## src/rtl/trace_buffer.sv

```systemverilog
// trace_buffer: 16-deep debug-word history ring with freeze/browse; in: iClock, iReset, iCapture, iData, iFreeze, iStepBack, iStepFwd; out: oData, oIndex, oCount, oFull, oFrozen, oDropped
module trace_buffer #(
  parameter int DATA_WIDTH = 64,
  parameter int ADDR_WIDTH = 4
) (
  input  logic                  iClock,
  input  logic                  iReset,
  input  logic                  iCapture,
  input  logic [DATA_WIDTH-1:0] iData,
  input  logic                  iFreeze,
  input  logic                  iStepBack,
  input  logic                  iStepFwd,
  output logic [DATA_WIDTH-1:0] oData,
  output logic [ADDR_WIDTH-1:0] oIndex,
  output logic [ADDR_WIDTH:0]   oCount,
  output logic                  oFull,
  output logic                  oFrozen,
  output logic [7:0]            oDropped
);
  localparam int DEPTH = 1 << ADDR_WIDTH;
  typedef enum logic {LIVE, FROZEN} state_t;
  state_t state_q, state_d;
  logic [3:0] s1_q, s1_d, s2_q, s2_d;
  logic [2:0] s3_q, s3_d;
  logic [ADDR_WIDTH-1:0] wp_q, wp_d, off_q, off_d, rd_idx;
  logic [ADDR_WIDTH:0] cnt_q, cnt_d;
  logic [7:0] drop_q, drop_d;
  logic [DATA_WIDTH-1:0] mem_q [DEPTH];
  logic live, cap, back, fwd, frz, wr, can_back;
  always_comb begin
    s1_d = {iStepFwd, iStepBack, iFreeze, iCapture};
    s2_d = s1_q;
    s3_d = {s2_q[3:2], s2_q[0]};
    cap = s2_q[0] & ~s3_q[0];
    frz = s2_q[1];
    back = s2_q[2] & ~s3_q[1];
    fwd = s2_q[3] & ~s3_q[2];
    live = state_q == LIVE;
    wr = live && cap;
    state_d = frz ? FROZEN : LIVE;
    wp_d = wp_q + ADDR_WIDTH'(wr);
    cnt_d = (wr && cnt_q != (ADDR_WIDTH+1)'(DEPTH)) ? cnt_q + (ADDR_WIDTH+1)'(1) : cnt_q;
    drop_d = (!live && cap && drop_q != 8'hff) ? drop_q + 8'd1 : drop_q;
    can_back = ({1'b0, off_q} + (ADDR_WIDTH+1)'(1)) < cnt_q;
    off_d = (live || !frz) ? '0 :
            (back && !fwd && can_back) ? off_q + ADDR_WIDTH'(1) :
            (fwd && !back && off_q != '0) ? off_q - ADDR_WIDTH'(1) : off_q;
    rd_idx = wp_q - off_q - ADDR_WIDTH'(1);
  end
  always_ff @(posedge iClock) begin
    if (iReset) begin
      state_q <= LIVE;
      s1_q <= '0;
      s2_q <= '0;
      s3_q <= '0;
      wp_q <= '0;
      off_q <= '0;
      cnt_q <= '0;
      drop_q <= '0;
    end else begin
      state_q <= state_d;
      s1_q <= s1_d;
      s2_q <= s2_d;
      s3_q <= s3_d;
      wp_q <= wp_d;
      off_q <= off_d;
      cnt_q <= cnt_d;
      drop_q <= drop_d;
    end
  end
  always_ff @(posedge iClock) begin
    if (wr && !iReset) mem_q[wp_q] <= iData;
  end
  assign oData = (cnt_q != '0) ? mem_q[rd_idx] : '0;
  assign oIndex = off_q;
  assign oCount = cnt_q;
  assign oFull = cnt_q == (ADDR_WIDTH+1)'(DEPTH);
  assign oFrozen = state_q == FROZEN;
  assign oDropped = drop_q;
endmodule

```

## config.mk

```make
export PLATFORM = asap7
export DESIGN_NAME = trace_buffer
export DESIGN_NICKNAME = d
export VERILOG_FILES = /design/src/rtl/trace_buffer.sv
export SDC_FILE = /design/constraint.sdc
export NUM_CORES = 1
export LEC_CHECK = 0
export BUFFER_PORTS_ARGS = -buffer_cell BUFx4_ASAP7_75t_R
export CAP_MARGIN = 15
export CORE_MARGIN = 1.5
export CORE_UTILIZATION = 55
export CORNER = BC
export CTS_BUF_LIST = BUFx8_ASAP7_75t_R
export DETAILED_ROUTE_END_ITERATION = 16
export PLACE_DENSITY = 0.72
export SLEW_MARGIN = 20
export SYNTH_ARGS = -nofsm -noshare
export SYNTH_HDL_FRONTEND = slang
export SYNTH_SLANG_ARGS = --single-unit
```

## constraint.sdc

```tcl
# times in ps, capacitances in fF
create_clock -name iClock -period 910 [get_ports iClock]
set_input_delay 182 -clock iClock [delete_from_list [all_inputs] [get_ports iClock]]
set_output_delay 182 -clock iClock [all_outputs]
set_load 1 [all_outputs]
```

Yosys cells after proc, flatten, opt, wreduce, memory -nomap -nowiden
Memory sizes are Yosys's and may differ from the RTL's.
Index checks and enable logic that the tools add are counted.
Word-level totals
  flip-flop bits (word level): 33
  RAM bits: 1024
  bits of input ports: 70
  memories kept: 1
Memories
  mem_q: words 16, bits a word 64, read ports 1, clocked after memory_dff 0, wr ports 1, RTL line 28  | logic [DATA_WIDTH-1:0] mem_q [DEPTH];
Cells by class
  $add $sub $neg: 8
  $lt $le $gt $ge: 1
  equality and inequality tests: 3
  mux-type cells: 6
  bitwise operators: 7
  reduce and logical (&&, ||, !) cells: 18
Operators with widths (number)
  $mux W64: 1
  $logic_and A1 B1 Y1: 9
  $add A8 B1 Y8 const B: 1
  $mux W4: 2
  $ne A8 B8 Y1 const B: 1
  $sub A4 B1 Y4 const B: 2
  $add A4 B1 Y5 const B: 1
  $add A5 B1 Y5 const B: 1
  $eq A5 B5 Y1 const B: 1
  $lt A5 B5 Y1: 1
  $ne A5 B5 Y1 const B: 1
  $reduce_bool A5 Y1: 1
  $add A4 B1 Y4: 1
  $add A4 B1 Y4 const B: 1
  $logic_not A1 Y1: 4
  $not A1 Y1: 4
  $reduce_bool A4 Y1: 1
  $sub A4 B4 Y4: 1
  $and A1 B1 Y1: 3
  $mux W1: 3
  $reduce_bool A2 Y1: 1
  $reduce_or A2 Y1: 1
  $logic_or A1 B1 Y1: 1

Depth between registers and ports, before layout
Gate-level depths: netlist of the first run.
  depth in word-level cells: 7
  depth in mapped cells: 13
  depth with buffers taken out: 10

Least setup slack after synthesis of the first run
No wires, ideal clock.
  path kind: reg-to-output
  start point: register off_q[0] (netlist: oIndex[0])
  end point: output port oData[11]
  arrival: 311.1 ps
  required time: 728.0 ps
  path slack: 416.9 ps
  stages on the path, launching flop included: 14
  cell sequence: DFFHQNx1 -> BUFx4f -> AND2x2 -> FAx1 -> INVx1 -> FAx1 -> BUFx2 -> BUFx2 -> BUFx2 -> BUFx2 -> BUFx2 -> OAI21x1 -> OA211x2 -> OA21x2
On the way
  word-level cells in the longest chain between the ends: 4
RTL lines
  start: declaration: RTL line 25  | logic [ADDR_WIDTH-1:0] wp_q, wp_d, off_q, off_d, rd_idx;
  start signal: assignment: RTL line 57  | off_q <= '0;
  start signal: assignment: RTL line 66  | off_q <= off_d;
  $sub A4 B4 Y4: RTL line 48  | rd_idx = wp_q - off_q - ADDR_WIDTH'(1);
  $sub A4 B1 Y4: RTL line 48
  $mem_v2 Z16 W64
  $mux W64: RTL line 74  | assign oData = (cnt_q != '0) ? mem_q[rd_idx] : '0;
  end: declaration: RTL line 13  | output logic [DATA_WIDTH-1:0] oData,
Every way passes these cells.

Worst setup path in the final report of the first run
  start point: register wp_q[1]
  end point: output port oData[46]
On the way
  word-level cells in the longest chain between the ends: 4
RTL lines
  start: declaration: RTL line 25
  start signal: assignment: RTL line 65  | wp_q <= wp_d;
  $sub A4 B4 Y4: RTL line 48
  $sub A4 B1 Y4: RTL line 48
  $mem_v2 Z16 W64
  $mux W64: RTL line 74
Every way passes these cells.

==> impl_metrics.csv, run 1 <==
group,metric,value,unit
setup_path,crit_path_end_kind,"output pin",
drt,wl_m2,6181,um
final_layout,fin_util,0.5720,
logic_synthesis,avgSynthCellArea,0.1284,um2
floorplan,dieArea,1515,um2
logic_synthesis,syn_inst,5528,
placement,placed_area,703.7,um2
timing,relSlewSlack,0.1629,
setup_path,cp_max_fo,70,
final_layout,fill_cells,6536,
job,cap_violations,0,
final_layout,multiInputGateArea,350.9,um2
logic_synthesis,synth_nets,5601,
logic_synthesis,syn_area,709.9,um2
logic_synthesis,ys_warn_count,1,
drt,drc,0,
logic_synthesis,synthTopCellsByCount,"1158 x AO21x1, 1057 x DFFHQNx1, 1045 x NOR2x1",
power_and_ir_drop,vdd_drop_max,0.001701,V
clocking,clock_latency,78,ps
timing,slew_viol_final,0,
global_route,grt_pass1_wl,22050,um
min_path,hold_path.class,"flip-flop to flip-flop",
logic_synthesis,synth.distinct_cells,28,
final_layout,stdcell_area,732.1,um2
logic_synthesis,synth_top_area_cell,"DFFHQNx1",
setup_path,critPathLaunchType,"flip-flop",
drt,drt-total-wl,14360,um
logic_synthesis,yosys-top-cells-area,"DFFHQNx1 43%, AO21x1 14%, NOR2x1 13%, OA211x2 6.4%, BUFx2 4.8%",
power_and_ir_drop,p_int,2.868,mW
global_route,grt_pass1_vias,40840,
placement,gp_congestion,0.5432,
clocking,cts_setup_buffers,0,
final_layout,num_antenna_cells,0,
timing,tightest_slew,267.9,ps
final_layout,ff_latch_area,308.2,um2
placement,port_buffers,152,
clocking,ctsResizeCount,0,
timing,fin_crit,733.3,ps
floorplan,ios,153,
logic_synthesis,yosysSeqAreaShare,0.4342,
drt,route.detailed.wl_per_inst,2.497,um
timing,setup_violations,0,
logic_synthesis,async_flop_share,0,
final_layout,stdcell_count,5750,
drt,drt-pass1-iter-count,4,
final_layout,syn2layout_area_growth,3.126,%
clocking,path_clk_slew,13,ps
placement,post-place-cells,5550,
timing,skew,6.588,ps
global_route,grt_util_all_layers,0.1109,
clocking,ctsHoldBuffers,0,
setup_path,worst-setup-path-type,"flip-flop to output pin",
floorplan,die_h,38.93,um
power_and_ir_drop,power,3.806,mW
setup_path,crit_required,728,ps
floorplan,num_rows,132,
power_and_ir_drop,seqPwrFrac,0.515,
clocking,cts.sinks,1057,
drt,num_vias,45860,
status,status,"finished, final reports clean",
clocking,cts_max_path_buffers,3,
timing,rsz0062_at_grt,"false",
power_and_ir_drop,p_per_area,5199,nW/um2
timing,fmax,1.364,GHz
floorplan,fp.dieW,38.93,um
power_and_ir_drop,switching_share,0.2463,
drt,dr_wl_m4,1360,um
power_and_ir_drop,p_sw,0.9373,mW
timing,tns,0,ps
timing,period_share,0.8059,
drt,routed-wl-m3,6482,um
floorplan,start_util,0.5547,
logic_synthesis,yosysTopAreaCellShare,0.4342,
power_and_ir_drop,clkPwrFrac,0.347,
floorplan,coreArea,1280,um2
logic_synthesis,yosysMostFrequentCell,"AO21x1",
placement,place_hpwl,7621,um
global_route,grt_max_degree,123,
drt,vias_per_cell,7.976,
power_and_ir_drop,comb_power_share,0.138,
timing,final-hold-violation-count,0,
drt,ant_nets,0,
power_and_ir_drop,leakage,466.2,nW
drt,drt_iter0_markers,1041,
clocking,root_buffer,"BUFx8",
logic_synthesis,ys_ff_latch,1057,
clocking,cts_tree,"built",
logic_synthesis,synth_ff_type,"DFFHQNx1",
clocking,htree_levels,3,
setup_path,worstPathArrival,551,ps
clocking,cts_buffers,120,
final_layout,drive_gt1_frac,0.2082,
final_layout,num-nets-final,5418,
global_route,grt-ovfl-total,0,
-- worst paths after layout --
check	to	slack [ps]	from	depth (start not counted)
worst max-delay path	oData[46]	177	wp_q[1]	11
worst min-delay path	s2_q[1]	32	s1_q[1]	1
worst max register to register	mem_q[11][35]	547	wp_q[0]	8
worst min register to register	s2_q[1]	32	s1_q[1]	1
-- critical path, cell delays in order (launching register included) --
cell	delay, ps
DFFHQNx1	54
INVx1	30
FAx1	26
INVx1	14
FAx1	47
BUFx3	30
BUFx6f	22
OA211x2	83
OR3x1	21
OA211x2	25
OA21x2	19
BUFx4	18
-- layout make-up --
cell class / count / area share
multi-input cells: 3664 / 0.4793
repair buffers: 210 / 0.03195
well taps: 331 / 0.01318
inverters: 292 / 0.01749
clock inverters: 57 / 0.003784
clock buffers: 139 / 0.03322
flip-flops and latches: 1057 / 0.4210
-- cells in the final DEF (no fill, tap or decap), drive strengths merged --
cell	netlist	routed
OR2	61	61
NOR3	2	2
AOI221	1	1
AO21	1158	1158
OA21	69	69
AND2	219	219
INV	292	349
OR3	144	144
AND4	8	8
AND3	19	19
FA	3	3
DFFHQN	1057	1057
XOR2	1	1
BUF	515	349
AND5	1	1
OR5	1	1
AO221	1	1
AOI21	8	8
OR4	3	3
AOI211	129	129
OAI21	124	124
XNOR2	11	11
OA211	389	389
NAND2	267	267
NOR2	1045	1045
-- stage by stage --
step                setup WS (ps)  hold WS [ps]
detailed placement          299.7         33.26
floorplan                   416.9         32.83
global placement            295.7         32.87
global route                181.1         33.90
CTS                         210.0         32.11
finish                      176.7         31.69
-- sequential cells by signal, summed over array words and instances (netlist names) --
| register | count |
|---|---|
| oDropped | 8 |
| wp_q | 4 |
| oIndex | 4 |
| oCount | 5 |
| s1_q | 4 |
| mem_q | 1024 |
| s2_q | 4 |
| s3_q | 3 |
| oFrozen | 1 |
-- layer usage --
layer / vias up / global-route usage / share of wire
M1: 18070 / - / -
M2: 25230 / 0.2880 / 0.43
M3: 2310 / 0.2110 / 0.45
M4: 249 / 0.02265 / 0.095
M5: 2 / 0.02122 / 0.023
M6: 0 / 0 / 0
M7: - / 0 / 0
-- cells by family after synthesis --
logic type | Yosys count | synth area share
DFF | 1057 | 0.4342
xor gates and xnor gates | 12 | 0.002711
buffers and inverters | 807 | 0.07308
and+or+nand+nor | 1770 | 0.2186
adders and majority gates | 3 | 0.0008626
AOI/OAI and AO/OA | 1879 | 0.2705
-- power by group through the flow --
stage	logic [mW]	clock network (mW)	registers, mW
floorplan	0.455	0	2.01
global placement	0.518	0	2.01
detailed placement	0.520	0	2.01
CTS	0.522	1.33	1.96
global route	0.549	1.39	1.96
finish	0.526	1.32	1.96
No activity file was read; power rests on OpenSTA's default activity.
==> run 2, diff against run 1 <==
Settings changed: PLACE_DENSITY 0.72 to 0.75.
Clock period 910 ps to 610 ps, I/O delays scaled along.
==> run 2 against run 1 <==
Net effect:
- die area stayed put
- hold slack better by 0.10 ps
- utilization is 0.88 points higher
- cell area is 1.5% higher
- worst setup slack worse by 150 ps
- register-to-register slack worse by 260 ps
- first-iteration DRC count is 5.0% higher
- largest power group unchanged
==> impl_metrics.csv, run 2 (synthesized netlist as in run 1, its figures left out) <==
group,metric,value,unit
clocking,root_buffer,"BUFx8",
timing,fin_crit,585.9,ps
min_path,hold_path.class,"flip-flop to flip-flop",
global_route,grt_pass1_wl,22630,um
setup_path,cp_max_fo,41,
clocking,clock_latency,78,ps
floorplan,ios,153,
setup_path,crit_required,488,ps
final_layout,layout_commonest_cell,"AO21x1",
setup_path,critPathSlowestCell,"DFFHQNx1",
drt,route.detailed.wl_per_inst,2.546,um
drt,wl_m2,6023,um
final_layout,largest_register_ffs,1024,
timing,tns,0,ps
final_layout,stdcell_count,5843,
drt,drt_iter0_markers,1093,
placement,port_buffers,152,
floorplan,fp.dieW,38.93,um
clocking,cts_buffers,118,
setup_path,max_stage_delay,60,ps
setup_path,critPathBufInv,5,
setup_path,worst-setup-path-type,"flip-flop to output pin",
global_route,grt-ovfl-total,0,
drt,drt-pass1-iter-count,4,
placement,post-place-cells,5628,
final_layout,num-nets-final,5496,
timing,relSlewSlack,0.3022,
placement,place_hpwl,8604,um
drt,num_vias,46720,
clocking,htree_levels,3,
floorplan,num_rows,132,
placement,gp_congestion,0.5538,
setup_path,worstPathArrival,464,ps
timing,tightest_slew,223.3,ps
timing,setup_violations,0,
clocking,cts.sinks,1057,
timing,slew_viol_final,0,
floorplan,start_util,0.5547,
final_layout,num_antenna_cells,0,
power_and_ir_drop,vdd_drop_max,0.002263,V
timing,period_share,0.9605,
timing,skew,6.379,ps
clocking,cts_max_path_buffers,3,
setup_path,critPathLaunchType,"flip-flop",
clocking,path_clk_slew,12,ps
timing,rsz0062_at_grt,"false",
drt,ant_nets,0,
clocking,cts_tree,"built",
global_route,grt_max_degree,108,
final_layout,drive_gt1_frac,0.2213,
drt,vias_per_cell,7.997,
drt,drc,0,
job,cap_violations,0,
floorplan,dieArea,1515,um2
power_and_ir_drop,leakage,478.8,nW
timing,fmax,1.707,GHz
timing,final-hold-violation-count,0,
status,status,"finished, final reports clean",
drt,routed-wl-m3,6914,um
final_layout,top_register,"mem_q",
setup_path,critical_path.top_delay_family,"compound AO/OA/AOI/OAI gates",
drt,drt-total-wl,14880,um
floorplan,die_h,38.93,um
clocking,ctsResizeCount,0,
power_and_ir_drop,p_per_area,7840,nW/um2
floorplan,coreArea,1280,um2
setup_path,path_cells,"AND2x2, FAx1, INVx1, FAx1, BUFx3, BUFx6f, BUFx6f, OA211x2, OR3x1, OA211x2, OA21x2, BUFx4",
final_layout,final_cell_mix,"1158 x AO21x1, 1057 x DFFHQNx1, 1038 x NOR2x1",
setup_path,crit_path_end_kind,"output pin",
global_route,grt_util_all_layers,0.1144,
global_route,grt_pass1_vias,41510,
final_layout,syn2layout_area_growth,4.706,%
drt,dr_wl_m4,1607,um
[run 2: area by class of cell]
cell class                      count  area [um2]
Clock buffer                      158       27.64
Clock inverter                     51       2.377
Fill cell                        6386       536.6
Inverter                          292       12.80
Multi-Input combinational cell   3664       350.9
Sequential cell                  1057       308.2
Tap cell                          331       9.652
Timing Repair Buffer              290       31.67
[run 2: where the power goes]
group / leakage [nW] / switching [mW] / total [mW] / internal, mW
Clock: 25.0 / 0.935 / 2.11 / 1.18
Sequential: 144 / 0.124 / 2.92 / 2.80
Combinational: 309 / 0.359 / 0.788 / 0.429
Total: 479 / 1.42 / 5.83 / 4.41
[run 2: metal layers]
metal,share of wire,vias up,GRT usage
M7,0,-,0
M2,0.40,25670,0.2910
M1,-,18240,-
M6,0,0,0
M5,0.022,0,0.02239
M4,0.11,260,0.02270
M3,0.46,2553,0.2227
[run 2: worst reg2reg max path: stages, from the launching register on]
cell      delay, ps
DFFHQNx1         46
INVx1            17
AND4x1           32
NAND2x1          40
NOR2x2           56
BUFx6f           78
NOR2x1           31
AO21x1           14
[run 2: metrics by stage]
stage	utilization	setup WS [ps]	cell area, um2	total power, mW	hold WS, ps
4_1_cts	0.5799	13.96	742.2	5.834	31.40
5_1_grt	0.5808	4.109	743.3	5.962	32.41
2_1_floorplan	-	176.9	709.9	3.670	32.83
3_5_place_dp	0.5563	57.49	712.0	3.782	33.30
6_report	0.5808	24.11	743.3	5.828	31.79
3_3_place_gp	0.5563	60.01	712.0	3.778	33.01
[run 2: final timing paths]
check                 start           end  slack [ps]  cells after the start
setup / recovery  oIndex[0]     oData[20]          24                     12
hold / removal      s1_q[1]       s2_q[1]          32                      1
setup reg to reg    wp_q[0]  mem_q[7][40]         283                      7
hold reg to reg     s1_q[1]       s2_q[1]          32                      1
[run 2: timing repair]
| item | CTS | global route |
|---|---|---|
| setup buffers | 2 | 1 |
| setup endpoints to repair | 38 | 4 |
| pin swaps | 1 | 0 |
| hold buffers | 0 | 0 |
| gates cloned | 0 | 0 |
==> run 3, diff against run 2 <==
Settings changed: CORE_ASPECT_RATIO set to 1.5, SETUP_SLACK_MARGIN set to 40.0.
==> run 3 against run 2 <==
Net effect:
- worst setup slack got worse by 37 ps
- highest routed layer unchanged
- via count grew 0.68%
- die area increased by 0.30%
- the flow now finishes with violations (setup timing)
- critical path type unchanged
- first-iteration DRC count is 2.8% higher
- non-clock buffer count up 19
- sequential share of layout area fell by 0.17 points
- clock power shrank 6%
- utilization rose by 0.23 points
- sequential power about the same
- power fell by 2.0%
- clock skew rose by 0.72 ps
- largest power group unchanged
- hold slack got worse by 0.066 ps
==> impl_metrics.csv, run 3 (synthesized netlist as in run 1, its figures left out) <==
group,metric,value,unit
drt,num_vias,47040,
clocking,path_clk_slew,12,ps
timing,final-hold-violation-count,0,
clocking,clock_latency,77,ps
floorplan,fp.dieW,32.33,um
timing,relSlewSlack,0.1863,
timing,rsz0062_at_grt,"true",
global_route,grt_pass1_wl,23040,um
placement,dp_slack,95.10,ps
setup_path,crit_path_end_kind,"output pin",
global_route,grt-ovfl-total,0,
final_layout,drive_gt1_frac,0.2246,
status,status,"complete, but fails checks",
final_layout,largest_register_ffs,1024,
final_layout,stdcell_area,746.4,um2
power_and_ir_drop,leakage,481.1,nW
floorplan,ios,153,
final_layout,final_cell_mix,"1158 x AO21x1, 1054 x DFFHQNx1, 1038 x NOR2x1",
drt,vias_per_cell,7.938,
global_route,grt_util_all_layers,0.1173,
clocking,htree_levels,3,
timing,fmax,1.605,GHz
timing,fin_crit,623.0,ps
min_path,hold_path.class,"flip-flop to flip-flop",
clocking,root_buffer,"BUFx8",
final_layout,layout_commonest_cell,"AO21x1",
timing,slew_viol_final,0,
final_layout,stdcell_count,5926,
floorplan,num_rows,162,
placement,port_buffers,152,
placement,post-place-cells,5713,
timing,final.setup.worst_slack,-13.05,ps
drt,drt_iter0_markers,1124,
final_layout,num-nets-final,5511,
setup_path,worst-setup-path-type,"flip-flop to output pin",
drt,drt-pass1-iter-count,4,
clocking,cts.sinks,1057,
final_layout,num_antenna_cells,0,
status,violations,"setup timing",
floorplan,coreArea,1280,um2
floorplan,die_h,47,um
final_layout,fill_cells,6578,
power_and_ir_drop,switching_share,0.2501,
power_and_ir_drop,seqPwrFrac,0.512,
power_and_ir_drop,comb_power_share,0.141,
power_and_ir_drop,clkPwrFrac,0.347,
floorplan,dieArea,1520,um2
clocking,cts_buffers,111,
setup_path,critPathLaunchType,"flip-flop",
timing,period_share,1.021,
timing,setup_violations,5,
job,cap_violations,0,
drt,ant_nets,0,
final_layout,multiInputGateArea,351.4,um2
setup_path,cp_max_fo,84,
clocking,cts_max_path_buffers,3,
power_and_ir_drop,p_sw,1.428,mW
placement,place_hpwl,9003,um
clocking,cts_tree,"built",
clocking,ctsHoldBuffers,0,
drt,drt-total-wl,15410,um
placement,placed_area,715.3,um2
setup_path,worstPathArrival,501,ps
power_and_ir_drop,p_int,4.281,mW
final_layout,fin_util,0.5831,
global_route,grt_pass1_vias,42250,
timing,tightest_slew,260.4,ps
placement,gp_congestion,0.5553,
setup_path,crit_required,488,ps
final_layout,ff_latch_area,308.3,um2
timing,skew,7.101,ps
drt,drc,0,
floorplan,start_util,0.5545,
global_route,grt_max_degree,85,
final_layout,top_register,"mem_q",
drt,route.detailed.wl_per_inst,2.600,um
power_and_ir_drop,p_per_area,7649,nW/um2
power_and_ir_drop,vdd_drop_max,0.002600,V
final_layout,syn2layout_area_growth,5.149,%
[run 3: critical path, stage by stage (launching register included)]
cell      delay (ps)
DFFHQNx1          41
INVx2             10
AND2x2            19
FAx1              18
INVx1             13
FAx1              33
BUFx3             21
BUFx10            22
OA211x2           82
OR3x1             21
OA211x2           25
OA21x2            18
BUFx4             18
[run 3: layout make-up]
type / instances / share of cell area
multi-input cells: 3667 / 0.4708
flip-flops and latches: 1057 / 0.4130
repair buffers: 309 / 0.04624
clock buffers: 138 / 0.03235
inverters: 292 / 0.01721
well taps: 406 / 0.01586
clock inverters: 57 / 0.004532
[run 3: routing by layer]
layer,track usage,vias up,wire (um)
M5,0.02373,0,350
M6,0,0,0
M1,-,18260,-
M7,0,-,0
M3,0.2527,2447,7912
M2,0.2712,26030,5715
M4,0.01988,306,1429
[run 3: power groups by stage]
stage	Sequential [mW]	Clock [mW]	Combinational, mW
3_5_place_dp	3.00	0	0.785
6_report	2.92	1.98	0.803
2_1_floorplan	2.99	0	0.678
5_1_grt	2.93	2.07	0.837
4_1_cts	2.92	1.99	0.790
3_3_place_gp	3.00	0	0.782
[run 3: metrics by stage]
stage	TNS (ps)	power [mW]	hold slack, ps
after floorplan	0	3.670	32.83
after global placement	0	3.783	33.49
after detailed placement	0	3.787	33.08
after CTS	0	5.707	32.03
after global routing	-5.994	5.840	32.99
final	-41.43	5.709	31.72
[run 3: what timing repair did]
action | CTS | global route
resized for setup | 4 | 25
cloned | 0 | 7
endpoints found under the setup margin | 64 | 42
setup buffers | 6 | 3
pin swaps | 5 | 16
[run 3: final timing paths]
path,startpoint,end,slack (ps),cells past startpoint
min,s1_q[1],s2_q[1],32,1
max reg2reg,s2_q[0],mem_q[7][11],270,7
min reg2reg,s1_q[1],s2_q[1],32,1
max,wp_q[0],oData[20],-13,12
